[src/rtl/hit_timestamper.sv]
// Captures hits from an external SR latch, stamps them with a free-running coarse
// counter and queues the stamps in a first-word fall-through FIFO.
module hit_timestamper #(
  parameter int CNT_W      = 16,
  parameter int FIFO_DEPTH = 4,
  parameter int HOLDOFF    = 2
) (
  input  logic             clk,
  input  logic             rst_n,
  input  logic             hit_q,
  output logic             latch_rst,
  output logic [CNT_W-1:0] ts_data,
  output logic             ts_valid,
  input  logic             ts_ready,
  output logic             dropped,
  output logic             wrap
);

  localparam int AW = $clog2(FIFO_DEPTH);
  localparam int HW = (HOLDOFF > 1) ? $clog2(HOLDOFF) : 1;
  localparam logic [HW-1:0] HOLD_LAST = HW'((HOLDOFF > 0) ? HOLDOFF - 1 : 0);

  typedef enum logic [1:0] {
    S_IDLE,
    S_CAPTURE,
    S_CLEAR,
    S_HOLD
  } state_t;

  logic             sync_meta_reg;
  logic             hit_s;
  logic [CNT_W-1:0] cnt_reg;
  logic             wrap_reg;

  state_t           state_reg, state_next;
  logic [HW-1:0]    hold_reg, hold_next;
  logic [CNT_W-1:0] stamp_reg, stamp_next;
  logic             latch_rst_reg;
  logic             dropped_reg;
  logic             push;
  logic             drop;

  logic [CNT_W-1:0] mem [FIFO_DEPTH];
  logic [AW:0]      wr_ptr_reg;
  logic [AW:0]      rd_ptr_reg;
  logic [AW:0]      rd_succ;
  logic [CNT_W-1:0] ts_data_reg;
  logic             empty;
  logic             full;
  logic             pop;

  // hit_q is asynchronous; only hit_s is used below
  always_ff @(posedge clk) begin
    if (!rst_n) begin
      sync_meta_reg <= 1'b0;
      hit_s         <= 1'b0;
    end else begin
      sync_meta_reg <= hit_q;
      hit_s         <= sync_meta_reg;
    end
  end

  always_ff @(posedge clk) begin
    if (!rst_n) begin
      cnt_reg  <= '0;
      wrap_reg <= 1'b0;
    end else begin
      cnt_reg  <= cnt_reg + CNT_W'(1);
      wrap_reg <= &cnt_reg;
    end
  end

  always_comb begin
    state_next = state_reg;
    hold_next  = hold_reg;
    stamp_next = stamp_reg;
    push       = 1'b0;
    drop       = 1'b0;
    case (state_reg)
      S_IDLE: begin
        if (hit_s) begin
          stamp_next = cnt_reg;
          state_next = S_CAPTURE;
        end
      end
      S_CAPTURE: begin
        // a same-cycle pop frees the slot, so a full FIFO still accepts the stamp
        if (!full || pop) begin
          push = 1'b1;
        end else begin
          drop = 1'b1;
        end
        state_next = S_CLEAR;
      end
      S_CLEAR: begin
        if (!hit_s) begin
          hold_next  = '0;
          state_next = (HOLDOFF == 0) ? S_IDLE : S_HOLD;
        end
      end
      S_HOLD: begin
        if (hold_reg == HOLD_LAST) begin
          state_next = S_IDLE;
        end else begin
          hold_next = hold_reg + HW'(1);
        end
      end
      default: state_next = S_CLEAR;
    endcase
  end

  always_ff @(posedge clk) begin
    if (!rst_n) begin
      state_reg     <= S_CLEAR;
      hold_reg      <= '0;
      stamp_reg     <= '0;
      latch_rst_reg <= 1'b1;
      dropped_reg   <= 1'b0;
    end else begin
      state_reg     <= state_next;
      hold_reg      <= hold_next;
      stamp_reg     <= stamp_next;
      latch_rst_reg <= (state_next == S_CLEAR);
      if (drop) begin
        dropped_reg <= 1'b1;
      end
    end
  end

  assign empty   = (wr_ptr_reg == rd_ptr_reg);
  assign full    = (wr_ptr_reg[AW] != rd_ptr_reg[AW]) &&
                   (wr_ptr_reg[AW-1:0] == rd_ptr_reg[AW-1:0]);
  assign pop     = !empty && ts_ready;
  assign rd_succ = rd_ptr_reg + (AW + 1)'(1);

  always_ff @(posedge clk) begin
    if (push) begin
      mem[wr_ptr_reg[AW-1:0]] <= stamp_reg;
    end
  end

  always_ff @(posedge clk) begin
    if (!rst_n) begin
      wr_ptr_reg <= '0;
      rd_ptr_reg <= '0;
    end else begin
      if (push) begin
        wr_ptr_reg <= wr_ptr_reg + (AW + 1)'(1);
      end
      if (pop) begin
        rd_ptr_reg <= rd_succ;
      end
    end
  end

  // Head register: loads the incoming stamp when it becomes the head, else the next entry
  always_ff @(posedge clk) begin
    if (!rst_n) begin
      ts_data_reg <= '0;
    end else if (push && (empty || (pop && rd_succ == wr_ptr_reg))) begin
      ts_data_reg <= stamp_reg;
    end else if (pop && rd_succ != wr_ptr_reg) begin
      ts_data_reg <= mem[rd_succ[AW-1:0]];
    end
  end

  assign latch_rst = latch_rst_reg;
  assign ts_data   = ts_data_reg;
  assign ts_valid  = !empty;
  assign dropped   = dropped_reg;
  assign wrap      = wrap_reg;

endmodule

[config.mk]
export PLATFORM = ihp-sg13g2
export DESIGN_NAME = hit_timestamper
export DESIGN_NICKNAME = d
export VERILOG_FILES = /design/src/rtl/hit_timestamper.sv
export SDC_FILE = /design/constraint.sdc
export NUM_CORES = 1
export LEC_CHECK = 0
export BUFFER_PORTS_ARGS = -buffer_cell sg13g2_buf_1
export CAP_MARGIN = 10
export CORE_ASPECT_RATIO = 0.8
export CORE_UTILIZATION = 39
export CTS_BUF_LIST = sg13g2_buf_16
export DETAILED_ROUTE_END_ITERATION = 6
export PLACE_DENSITY = 0.55
export SYNTH_ARGS = -nofsm -noshare
export SYNTH_HDL_FRONTEND = slang
export SYNTH_SLANG_ARGS = --single-unit
[constraint.sdc]
create_clock -name clk -period 1.3 [get_ports clk]
set_input_delay 0.13 -clock clk [delete_from_list [all_inputs] [get_ports clk]]
set_output_delay 0.13 -clock clk [all_outputs]
set_load 0.05 [all_outputs]
======== Word-level counts from Yosys, hierarchy flattened ========
Memories as Yosys holds them, arrays and structs flattened.
Cells that the tools add are included.
word-level totals
  register bits ........................... 62
  memory bits (writable) .................. 64
  output and inout bits ................... 20
  memories kept ........................... 1
operators by class
  add/sub/neg operators ................... 4
  equality and inequality tests ........... 10
  multiplexer cells ....................... 15
  reduce and logical (&&, ||, !) cells .... 15
memory list
  memory  depth  width  rd ports  clocked after Yosys merged registers in  write ports  line  source
  mem     4      16     1         0                                        1            43    logic [CNT_W-1:0] mem [FIFO_DEPTH];
operator list
  kind                   count
  $mux 16                2
  $add 16x1->16 const B  1
  $reduce_and 16->1      1
  $mux 1                 8
  $pmux 2 s4             1
  $add 3x1->3 const B    2
  $eq 2x2->1 const B     3
  $eq 3x3->1             2
  $mux 2                 3
  $logic_and 1x1->1      5
  $reduce_and 2->1       2
  $reduce_bool 2->1      2
  $ne 3x3->1             1
  $eq 2x1->1 const B     1
  $eq 2x2->1             1
  $logic_not 1->1        2
  $logic_not 2->1        1
  $logic_or 1x1->1       2
  $ne 2x2->1 const B     1
  $pmux 1 s2             1
  $add 1x1->1 const B    1
  $ne 1x1->1             1

======== Logic depth before layout (Yosys ltp) ========
Gate-level depths: netlist of the first run.
  depth after elaboration ................. 8
  gate-level depth with buffers ........... 9
  mapped depth without buffers ............ 5

======== Least setup slack after synthesis of the first run ========
No wires, ideal clock.
  path kind ............................... reg-to-reg
  start ................................... register rd_ptr_reg[1]
  end ..................................... register ts_data_reg[11] (netlist: ts_data[11])
  library setup time ...................... 126 ps
  arrival ................................. 1,111 ps
  required time ........................... 1,174 ps
  slack ................................... 63 ps
  cell stages (with the launch flop) ...... 8
  buffers on the path ..................... 3
  period minus slack after synthesis ...... 1,237 ps
  cells stage by stage .................... dfrbpq_1 > buf_8 > buf_2 > buf_2 > mux4_1 > mux2_1 > nand3_1 > nand3_1
between the ends
  cells in the longest elaborated chain, start to end .. 8
  elaborated cells on any way between the ends .. 20
  those cells by class .................... add/sub (1); eq/ne (4); mux (4); reduce/logical (10); memory (1)
ends and longest elaborated chain
  item                                                  line  source
  start, declared                                       45    logic [AW:0] rd_ptr_reg;
  start signal, assigned                                151   rd_ptr_reg <= rd_succ;
  branches (longest 8 deep; another with $mem_v2 4x16)  --
  end signal, assigned                                  161   ts_data_reg <= stamp_reg;
  end signal, assigned                                  163   ts_data_reg <= mem[rd_succ[AW-1:0]];
  end, declared                                         47    logic [CNT_W-1:0] ts_data_reg;
Parallel ways; which one is timed is not known. The select of a mux whose other input is x is not followed.
A chain may end at the register's enable or synchronous reset.

======== Worst setup path after layout of the first run ========
  start ................................... register rd_ptr_reg[1]
  end ..................................... register ts_data_reg[2] (netlist: ts_data[2])
The elaborated chain is that of the path after synthesis.

==> impl_metrics.csv, run 1 <==
group,metric,value,unit
timing,clock.fmax,804,MHz
finish,multiInputGateArea,0.00429,mm2
yosys,syn_area,0.0111,mm2
timing,timing.final.ws_setup,0.0560,ns
cts,cts-buffers-inserted,49,
flow_run,maxCapViolCount,0,
status,status,"complete, but fails checks",
setup_path,crit_fanout,8,
placed_design,placed_cell_area,0.0122,mm2
timing,hold_viol,0,
pwr,ir_drop,11.0,mV
setup_path,critPathLaunchType,"flop",
cts,clock-root-buffer,"buf_16",
cts,clock_sinks,126,
timing,max-slew-margin-rel,90.0,%
yosys,synthCells,482,
timing,drv_fanout,1,
yosys,yosysMostFrequentCell,"dfrbpq_1",
placed_design,port_buffers,23,
floorplan,die_x,224,um
global_routing,antenna_found_initial,0,
route,drt_iter0_markers,132,
yosys,synth.distinct_cells,31,
finish,drive_above_1_share,14.5,%
setup_path,critPathRequiredTime,1.47,ns
yosys,synth_top_area_share,55.7,%
floorplan,rows,39,
route,drt-total-wl,18.1,mm
global_routing,grt_max_degree,17,
route,vias_per_cell,5.48,
hold_path,hold_class,"in -> reg",
pwr,p_per_area,869,mW/mm2
setup_path,cp.arrival,1.41,ns
timing,post-route-min-period,1.24,ns
yosys,seq_area_frac_synth,55.7,%
finish,diodes,0,
placed_design,dp_slack,-0.0216,ns
global_routing,overflow,0,
floorplan,die_area,0.0415,mm2
yosys,synth_common_cells,"dfrbpq_1 (126), mux2_1 (90), nand3_1 (42)",
finish,instances_no_fill,717,
finish,fillers,1470,
finish,largest_reg_flops,64,
timing,period_share,95.7,%
global_routing,grt_pass1_vias,4164,
yosys,synth_top_cell_by_area,"dfrbpq_1",
floorplan,nWellTaps,0,
setup_path,reg2reg_depth,8,
placed_design,place.detailed.hpwl,13.4,mm
route,post_drt_wl_per_cell,25.3,um
timing,rsz0062_at_grt,"yes",
cts,cts_buffer_depth,3,
yosys,yosysWarnings,1,
placed_design,dp.cells,650,
floorplan,initial_core_util,40.0,%
route,dr.pass1.iters,4,
pwr,leakage,938,nW
cts,clk_pin_slew,0.02,ns
finish,syn_to_final_growth,31.8,%
setup_path,crit_path_end_kind,"flop",
global_routing,grtUsageTotal,6.14,%
route,vias,3932,
global_routing,grt_pass1_wl,28.7,mm
yosys,synth_seq_cells,126,
floorplan,die_h,186,um
floorplan,coreArea,0.0277,mm2
route,drc,0,
yosys,avgSynthCellArea,23.0,um2
timing,setup_viol,0,
finish,design_area,0.0146,mm2
floorplan,ios,24,
timing,slew_violations,0,
route,ant_nets,0,
yosys,synth_ff_type,"dfrbpq_1",
cts,htree_levels,5,
cts,insertion_delay,0.29,ns
finish,seq_area,0.00618,mm2
cts,cts_tree,"done",
placed_design,place_congestion,0.444,
yosys,synth.area.top_cells,"dfrbpq_1 (56%), mux2_1 (15%), mux4_1 (5.5%)",
status,violations,"fanout limit",
hold_path,min_path_cells,3,
timing,worst-slew-pin-transition,0.251,ns
setup_path,worstSetupPathType,"reg -> reg",
timing,fin_worst_skew,0.00887,ns
finish,final_nets,721,
## final timing paths
check                           slack (ns)                      end                        from
worst max register to register        0.06  ts_data[2]$_SDFFE_PN0P_  rd_ptr_reg[1]$_SDFFE_PN0P_
worst max-delay path                  0.06  ts_data[2]$_SDFFE_PN0P_  rd_ptr_reg[1]$_SDFFE_PN0P_
worst min register to register        0.26         hit_s$_SDFF_PN0_    sync_meta_reg$_SDFF_PN0_
worst min-delay path                  0.22  state_reg[1]$_SDFF_PN1_                       rst_n
## through the flow
step                util, %  power [mW]  setup TNS, ns  hold WS [ns]
global placement       43.8        5.52              0         0.253
detailed placement     43.8        5.53        -0.0659         0.254
CTS                    52.1        12.8       -0.00107         0.206
finish                 52.7        12.7              0         0.219
floorplan                 -        5.50              0         0.221
global route           52.7        13.0         -0.150         0.244
## critical path, cell delays in order (launching register included)
cell and delay, ns:
dfrbpq_1 0.20, buf_2 0.13, nand2b_1 0.09, nand2b_1 0.12
a221oi_1 0.18, buf_4 0.18, buf_8 0.09, o21ai_1 0.08
nand3_1 0.06
## cell families (layout without fill, tap and decap cells)
family                    count (synthesis)  in the layout  synth area share (%)
AOI/OAI and AO/OA                        28             28                  2.45
buffers and inverters                    43            153                  5.61
xor gates and xnor gates                 24             24                  3.14
and+or+nand+nor                         148            148                  11.8
muxes                                   112            112                  21.3
other                                     1            126                0.0654
DFF                                     126            126                  55.7
## report_power, final
group	switching [mW]	internal [mW]
sequential	0.0120	5.29
combinational	0.126	0.0810
clock	1.74	5.45
## layout make-up
class                   count  area share, %
tie cells                 126           6.26
clock inverters             2         0.0745
flip-flops and latches    126           42.3
multi-input cells         312           29.4
inverters                   4          0.149
clock buffers              49           15.2
repair buffers             98           6.64
## placed cells by master, fill, tap and decap left out, types with 4 or more instances in the layout
master,netlist,final
buf_8,12,7
nand2b_1,7,7
dfrbpq_1,126,122
buf_2,9,15
mux4_1,16,16
mux2_2,6,6
nand3_1,42,42
xnor2_1,9,9
nor2_1,27,27
buf_16,2,49
buf_4,4,15
nand4_1,7,7
dfrbpq_2,0,4
xor2_1,15,15
nor2b_1,5,4
buf_1,12,60
o21ai_1,20,20
tiehi,1,126
and2_1,21,21
nand2_1,28,28
a21oi_1,4,4
mux2_1,90,90
inv_1,4,6
## per-layer routing
metal   vias to the layer above  track usage, %  routed length, um
Metal1                     2167               -                  -
Metal2                     1713            15.3               9880
Metal3                       52            9.91               8030
Metal4                        0               0                216
Metal5                        -               0                  0
## repair_timing
action,4_1_cts,5_1_grt
gates resized for setup,4,16
setup endpoints to repair,28,63
hold buffers,1,0
pin swaps,3,13
hold endpoints to repair,1,0
setup buffers,5,10
No activity file was read; power rests on OpenSTA's default activity.
==> run 2, diff against run 1 <==
--- a/config.mk
+++ b/config.mk
@@ -7,11 +7,13 @@
 export LEC_CHECK = 0
 export BUFFER_PORTS_ARGS = -buffer_cell sg13g2_buf_1
 export CAP_MARGIN = 10
+export CELL_PAD_IN_SITES_DETAIL_PLACEMENT = 1
+export CELL_PAD_IN_SITES_GLOBAL_PLACEMENT = 1
 export CORE_ASPECT_RATIO = 0.8
 export CORE_UTILIZATION = 39
 export CTS_BUF_LIST = sg13g2_buf_16
 export DETAILED_ROUTE_END_ITERATION = 6
-export PLACE_DENSITY = 0.55
+export PLACE_DENSITY = 0.63
 export SYNTH_ARGS = -nofsm -noshare
 export SYNTH_HDL_FRONTEND = slang
 export SYNTH_SLANG_ARGS = --single-unit
==> run 2 against run 1 <==
  * The flow finishes with violations (fanout limit, setup timing)
  * Global-route usage grew 0.62 points
  * Worst hold slack gained 0.020 ns
  * Clock skew grew 0.0028 ns
  * Non-clock buffer count grew 5
  * Sequential share of layout area shrank 0.26 points
  * Maximum frequency shrank 6.3%
  * Utilization grew 0.35 points
  * Largest power group unchanged
==> impl_metrics.csv, run 2 (synthesis results as in run 1) <==
group,metric,value,unit
timing,rsz0062_at_grt,"yes",
cts,clock_sinks,126,
placed_design,dp.cells,651,
pwr,leakage,875,nW
route,dr.pass1.iters,4,
timing,worst-slew-pin-transition,0.348,ns
route,vias_per_cell,5.50,
status,status,"complete, but fails checks",
global_routing,overflow,0,
setup_path,critPathLaunchType,"flop",
global_routing,grt_pass1_wl,31.5,mm
setup_path,reg2reg_from,"rd_ptr_reg[1]$_SDFFE_PN0P_",
cts,clock-root-buffer,"buf_16",
setup_path,cpMostUsedCell,"buf_8",
global_routing,grt_max_degree,17,
floorplan,die_h,186,um
timing,timing.final.ws_setup,-0.0283,ns
route,drt_iter0_markers,162,
finish,final_cell_mix,"tiehi (126), dfrbpq_1 (121), mux2_1 (90), buf_1 (65), buf_16 (50)",
timing,setup_viol,7,
setup_path,reg2reg_depth,9,
floorplan,rows,39,
timing,period_share,102,%
setup_path,crit_fanout,8,
pwr,pwr-share-clk,56.6,%
pwr,power.switching,1.90,mW
setup_path,crit_end,"ts_data[6]$_SDFFE_PN0P_",
pwr,p_total,12.7,mW
timing,slew_violations,0,
cts,insertion_delay,0.29,ns
pwr,seq_power_share,41.6,%
finish,final_nets,726,
setup_path,critPathSlowestCell,"dfrbpq_2",
pwr,switching_share,14.9,%
global_routing,grt_pass1_vias,4437,
cts,cts-buffers-inserted,49,
status,violations,"fanout limit, setup timing",
cts,htree_levels,5,
placed_design,place.detailed.hpwl,14.6,mm
timing,hold_slack,0.239,ns
setup_path,path_cells,"xnor2_1, buf_1, nand2_1, a221oi_1, buf_2, buf_8, buf_8, o21ai_1, nand3_1",
cts,cts_buffer_depth,3,
floorplan,coreArea,0.0277,mm2
pwr,intPower,10.8,mW
floorplan,initial_core_util,40.0,%
timing,clock.fmax,753,MHz
pwr,p_per_area,866,mW/mm2
flow_run,maxCapViolCount,0,
placed_design,port_buffers,23,
timing,drv_fanout,1,
floorplan,ios,24,
global_routing,antenna_found_initial,0,
setup_path,rrSetupSlack,-0.03,ns
setup_path,cp.arrival,1.50,ns
setup_path,crit_path_end_kind,"flop",
timing,post-route-min-period,1.33,ns
timing,fin_worst_skew,0.0117,ns
pwr,comb_power_share,1.8,%
finish,fillers,1662,
finish,final_common_cell,"tiehi",
route,post_drt_wl_per_cell,27.8,um
setup_path,crit_path_max_incr_delay,0.21,ns
pwr,ir_drop,6.99,mV
route,wl_metal2,11.2,mm
finish,syn_to_final_growth,32.6,%
floorplan,die_x,224,um
route,vias,3973,
finish,diodes,0,
setup_path,worstSetupPathType,"reg -> reg",
global_routing,grtUsageTotal,6.76,%
finish,drive_above_1_share,15.9,%
cts,clk_pin_slew,0.02,ns
finish,instances_no_fill,722,
route,routed-wl-metal4,100,um
cts,cts_tree,"done",
finish,largest_reg_flops,64,
timing,max-slew-margin-rel,86.1,%
hold_path,hold_class,"in -> reg",
timing,hold_viol,0,
route,ant_nets,0,
finish,utilization,53.0,%
setup_path,critPathRequiredTime,1.47,ns
route,drt-total-wl,20.1,mm
route,route.metal3.wl,8.78,mm
setup_path,rr_endpoint,"ts_data[6]$_SDFFE_PN0P_",
route,drc,0,
placed_design,place_congestion,0.444,
floorplan,nWellTaps,0,
setup_path,crit_start,"rd_ptr_reg[1]$_SDFFE_PN0P_",
floorplan,die_area,0.0415,mm2
run 2: cell count changes in the layout (fill, tap and decap cells not counted), moves of 2 or more:
| cell | delta |
|---|---|
| nand2_1 | -7 |
| nand2_2 | +7 |
| buf_1 | +5 |
| buf_4 | -3 |
| buf_2 | +2 |
run 2: worst max-delay path: cells and delay by family (launching register included):
kind            cells  cell delay (ns)
simple gates        2             0.12
xor+xnor            1             0.18
buf+inv             4             0.44
flops               1             0.21
compound gates      2             0.26
run 2: layout make-up:
class                   count  area (um2)  share of cell area, %
tie cells                 126         914                   6.22
clock buffers              49        2220                   15.1
inverters                   4        21.8                  0.148
clock inverters             2        10.9                 0.0740
repair buffers            103        1030                   6.98
multi-input cells         312        4330                   29.4
flip-flops and latches    126        6180                   42.0
run 2: power by group through the flow:
stage	Clock [mW]	Combinational, mW	Sequential [mW]
floorplan	0	0.164	5.33
global placement	0	0.203	5.33
detailed placement	0	0.207	5.33
CTS	7.27	0.218	5.30
global route	7.47	0.260	5.30
finish	7.20	0.233	5.30
run 2: routing by layer:
metal / up-vias / share of wire (%) / global-route usage [%]
Metal1: 2172 / - / -
Metal2: 1778 / 56 / 17.0
Metal3: 21 / 44 / 10.8
Metal4: 2 / 0.50 / 0
Metal5: - / 0.0050 / 0
run 2: worst min-delay path by stage:
stage,startpoint,depth (start not counted),to
detailed placement,sync_meta_reg$_SDFF_PN0_,1,hit_s$_SDFF_PN0_
floorplan,hit_q,1,sync_meta_reg$_SDFF_PN0_
global route,rst_n,3,sync_meta_reg$_SDFF_PN0_
global placement,sync_meta_reg$_SDFF_PN0_,1,hit_s$_SDFF_PN0_
CTS,rst_n,3,sync_meta_reg$_SDFF_PN0_
finish,rst_n,3,state_reg[1]$_SDFF_PN1_
run 2: through the flow:
stage	setup TNS [ns]	setup WS (ns)	area, um2
after floorplan	0	0.0630	12000
after global placement	-0.271	-0.0318	12100
after detailed placement	-1.81	-0.128	12100
after CTS	0	0.00588	14500
after global routing	-1.19	-0.0928	14700
final	-0.0990	-0.0283	14700
run 2: repair_timing:
item                       4_1_cts  5_1_grt
setup buffers                    6       13
hold buffers                     1        0
setup endpoints to repair       41       67
pin swaps                        4        9
resized for setup                6       29
hold endpoints to repair         1        0
==> run 3, diff against run 2 <==
==> constraint.sdc (replaced) <==
create_clock -name clk -period 1.3 [get_ports clk]
set_input_delay 0.26 -clock clk [delete_from_list [all_inputs] [get_ports clk]]
set_output_delay 0.26 -clock clk [all_outputs]
set_load 0.02 [all_outputs]
==> run 3 against run 2 <==
  * The flow still finishes with violations (fanout limit, setup timing)
  * Clock power is essentially flat
  * Design area shrank 0.95%
  * Maximum frequency grew 1.2%
  * Final cell count shrank 1.5%
  * Combinational power shrank 7%
  * Worst setup slack gained 0.016 ns
  * Sequential power is essentially flat
  * Sequential cell count is the same
  * Largest cell class unchanged
==> impl_metrics.csv, run 3 (synthesis results as in run 1) <==
group,metric,value,unit
finish,seq_area,0.00618,mm2
finish,final_common_cell,"tiehi",
pwr,leakage,873,nW
setup_path,critPathRequiredTime,1.46,ns
placed_design,place_congestion,0.443,
timing,post-route-min-period,1.31,ns
finish,multiInputGateArea,0.00431,mm2
timing,setup_viol,8,
timing,fin_setup_tns,-0.0660,ns
setup_path,reg2reg_depth,7,
cts,clock-root-buffer,"buf_16",
global_routing,grtUsageTotal,6.85,%
floorplan,die_x,224,um
finish,final_nets,715,
setup_path,path_cells,"xor2_1, buf_1, and4_2, nor3_2, and2_2, buf_8, mux2_2",
route,vias,4002,
cts,cts_tree,"done",
floorplan,nWellTaps,0,
placed_design,port_buffers,23,
global_routing,grt_max_degree,17,
finish,drive_above_1_share,15.0,%
finish,largest_reg_flops,64,
finish,fillers,1690,
pwr,intPower,10.8,mW
global_routing,antenna_found_initial,0,
route,dr.pass1.iters,4,
placed_design,place.detailed.hpwl,14.8,mm
setup_path,critPathSlowestCell,"and2_2",
cts,cts-buffers-inserted,49,
timing,drv_fanout,1,
route,drt_iter0_markers,143,
hold_path,min_from,"hit_q",
global_routing,grt_pass1_wl,31.9,mm
status,violations,"fanout limit, setup timing",
route,vias_per_cell,5.63,
setup_path,crit_fanout,6,
timing,hold_viol,0,
global_routing,grt_pass1_vias,4467,
placed_design,placed_cell_area,0.0121,mm2
pwr,p_total,12.7,mW
pwr,switching_share,15.0,%
floorplan,initial_core_util,40.0,%
pwr,p_per_area,873,mW/mm2
cts,clk_pin_slew,0.02,ns
setup_path,worstSetupPathType,"reg -> reg",
route,post_drt_wl_per_cell,28.8,um
timing,max-slew-margin-rel,88.1,%
pwr,ir_drop,9.35,mV
floorplan,ios,24,
setup_path,crit_path_max_incr_delay,0.21,ns
cts,cts_buffer_depth,3,
floorplan,rows,39,
cts,clock_sinks,126,
finish,diodes,0,
pwr,seq_power_share,41.6,%
route,drt-total-wl,20.5,mm
pwr,power.switching,1.90,mW
finish,utilization,52.5,%
global_routing,use_metal2,16.8,%
setup_path,rr_endpoint,"mem[2][1]$_DFFE_PP_",
finish,syn_to_final_growth,31.4,%
pwr,comb_power_share,1.7,%
floorplan,die_h,186,um
setup_path,critPathLaunchType,"flop",
flow_run,maxCapViolCount,0,
timing,worst-slew-pin-transition,0.297,ns
hold_path,hold_class,"in -> reg",
setup_path,rrSetupSlack,-0.01,ns
cts,htree_levels,5,
timing,rsz0062_at_grt,"yes",
timing,timing.final.ws_setup,-0.0125,ns
global_routing,overflow,0,
timing,fin_worst_skew,0.00366,ns
hold_path,min_path_cells,2,
global_routing,busiest_layer,"Metal2",
pwr,pwr-share-clk,56.7,%
finish,final_cell_mix,"tiehi (126), dfrbpq_1 (123), mux2_1 (90), buf_1 (55), buf_16 (49)",
finish,design_area,0.0146,mm2
global_routing,grtUsagemetal3,11.3,%
floorplan,coreArea,0.0277,mm2
setup_path,cp.arrival,1.48,ns
floorplan,die_area,0.0415,mm2
timing,period_share,101,%
global_routing,grtUsagemetal4,0,%
timing,clock.fmax,762,MHz
setup_path,crit_path_end_kind,"flop",
status,status,"complete, but fails checks",
cts,insertion_delay,0.28,ns
timing,slew_violations,0,
route,drc,0,
route,ant_nets,0,
placed_design,dp_slack,-0.0244,ns
setup_path,reg2reg_from,"wr_ptr_reg[2]$_SDFFE_PN0P_",
hold_path,hold-path-endpoint,"sync_meta_reg$_SDFF_PN0_",
==> run 3: cell type report <==
type / instances / share of cell area (%)
clock buffers: 49 / 15.3
clock inverters: 2 / 0.0747
inverters: 4 / 0.149
multi-input cells: 312 / 29.6
flip-flops and latches: 126 / 42.4
tie cells: 126 / 6.28
repair buffers: 92 / 6.26
==> run 3: worst max-delay path by stage <==
| stage | startpoint | end | cells past startpoint |
|---|---|---|---|
| CTS | wr_ptr_reg[2]$_SDFFE_PN0P_ | ts_valid | 5 |
| finish | wr_ptr_reg[2]$_SDFFE_PN0P_ | mem[2][1]$_DFFE_PP_ | 7 |
| global placement | state_reg[0]$_SDFF_PN0_ | mem[1][6]$_DFFE_PP_ | 5 |
| global route | wr_ptr_reg[2]$_SDFFE_PN0P_ | ts_valid | 5 |
| floorplan | rd_ptr_reg[1]$_SDFFE_PN0P_ | ts_data[11]$_SDFFE_PN0P_ | 7 |
| detailed placement | rd_ptr_reg[2]$_SDFFE_PN0P_ | ts_data[1]$_SDFFE_PN0P_ | 7 |
==> run 3: critical path: cells and delay by family (launching register included) <==
family                    cells  cell delay [ns]
and+or+nand+nor               3             0.49
buffers and inverters         2             0.22
DFF                           1             0.18
muxes                         1             0.18
xor gates and xnor gates      1             0.12
==> run 3: stage by stage <==
stage	hold WS (ns)	std cells
global route	0.0974	711
floorplan	0.249	607
CTS	0.101	707
finish	0.125	711
detailed placement	0.253	650
global placement	0.252	650
==> run 3: what timing repair did <==
| item | 4_1_cts | 5_1_grt |
|---|---|---|
| setup buffers | 6 | 4 |
| endpoints found under the setup margin | 19 | 71 |
| gates resized for setup | 10 | 20 |
| pin swaps | 2 | 8 |
| gates cloned | 0 | 0 |
| hold buffers | 0 | 0 |
==> run 3: layer usage <==
| layer | share of wire, % | vias up | wire length, um |
|---|---|---|---|
| Metal3 | 45 | 22 | 9110 |
| Metal5 | 0 | - | 0 |
| Metal4 | 0.41 | 0 | 83 |
| Metal2 | 55 | 1831 | 11300 |
| Metal1 | - | 2149 | - |
==> run 3: power groups by stage <==
stage | Combinational (mW) | Clock [mW] | Sequential, mW
2_1_floorplan | 0.162 | 0 | 5.33
3_3_place_gp | 0.195 | 0 | 5.33
3_5_place_dp | 0.198 | 0 | 5.33
4_1_cts | 0.206 | 7.28 | 5.29
5_1_grt | 0.241 | 7.49 | 5.29
6_report | 0.216 | 7.21 | 5.29
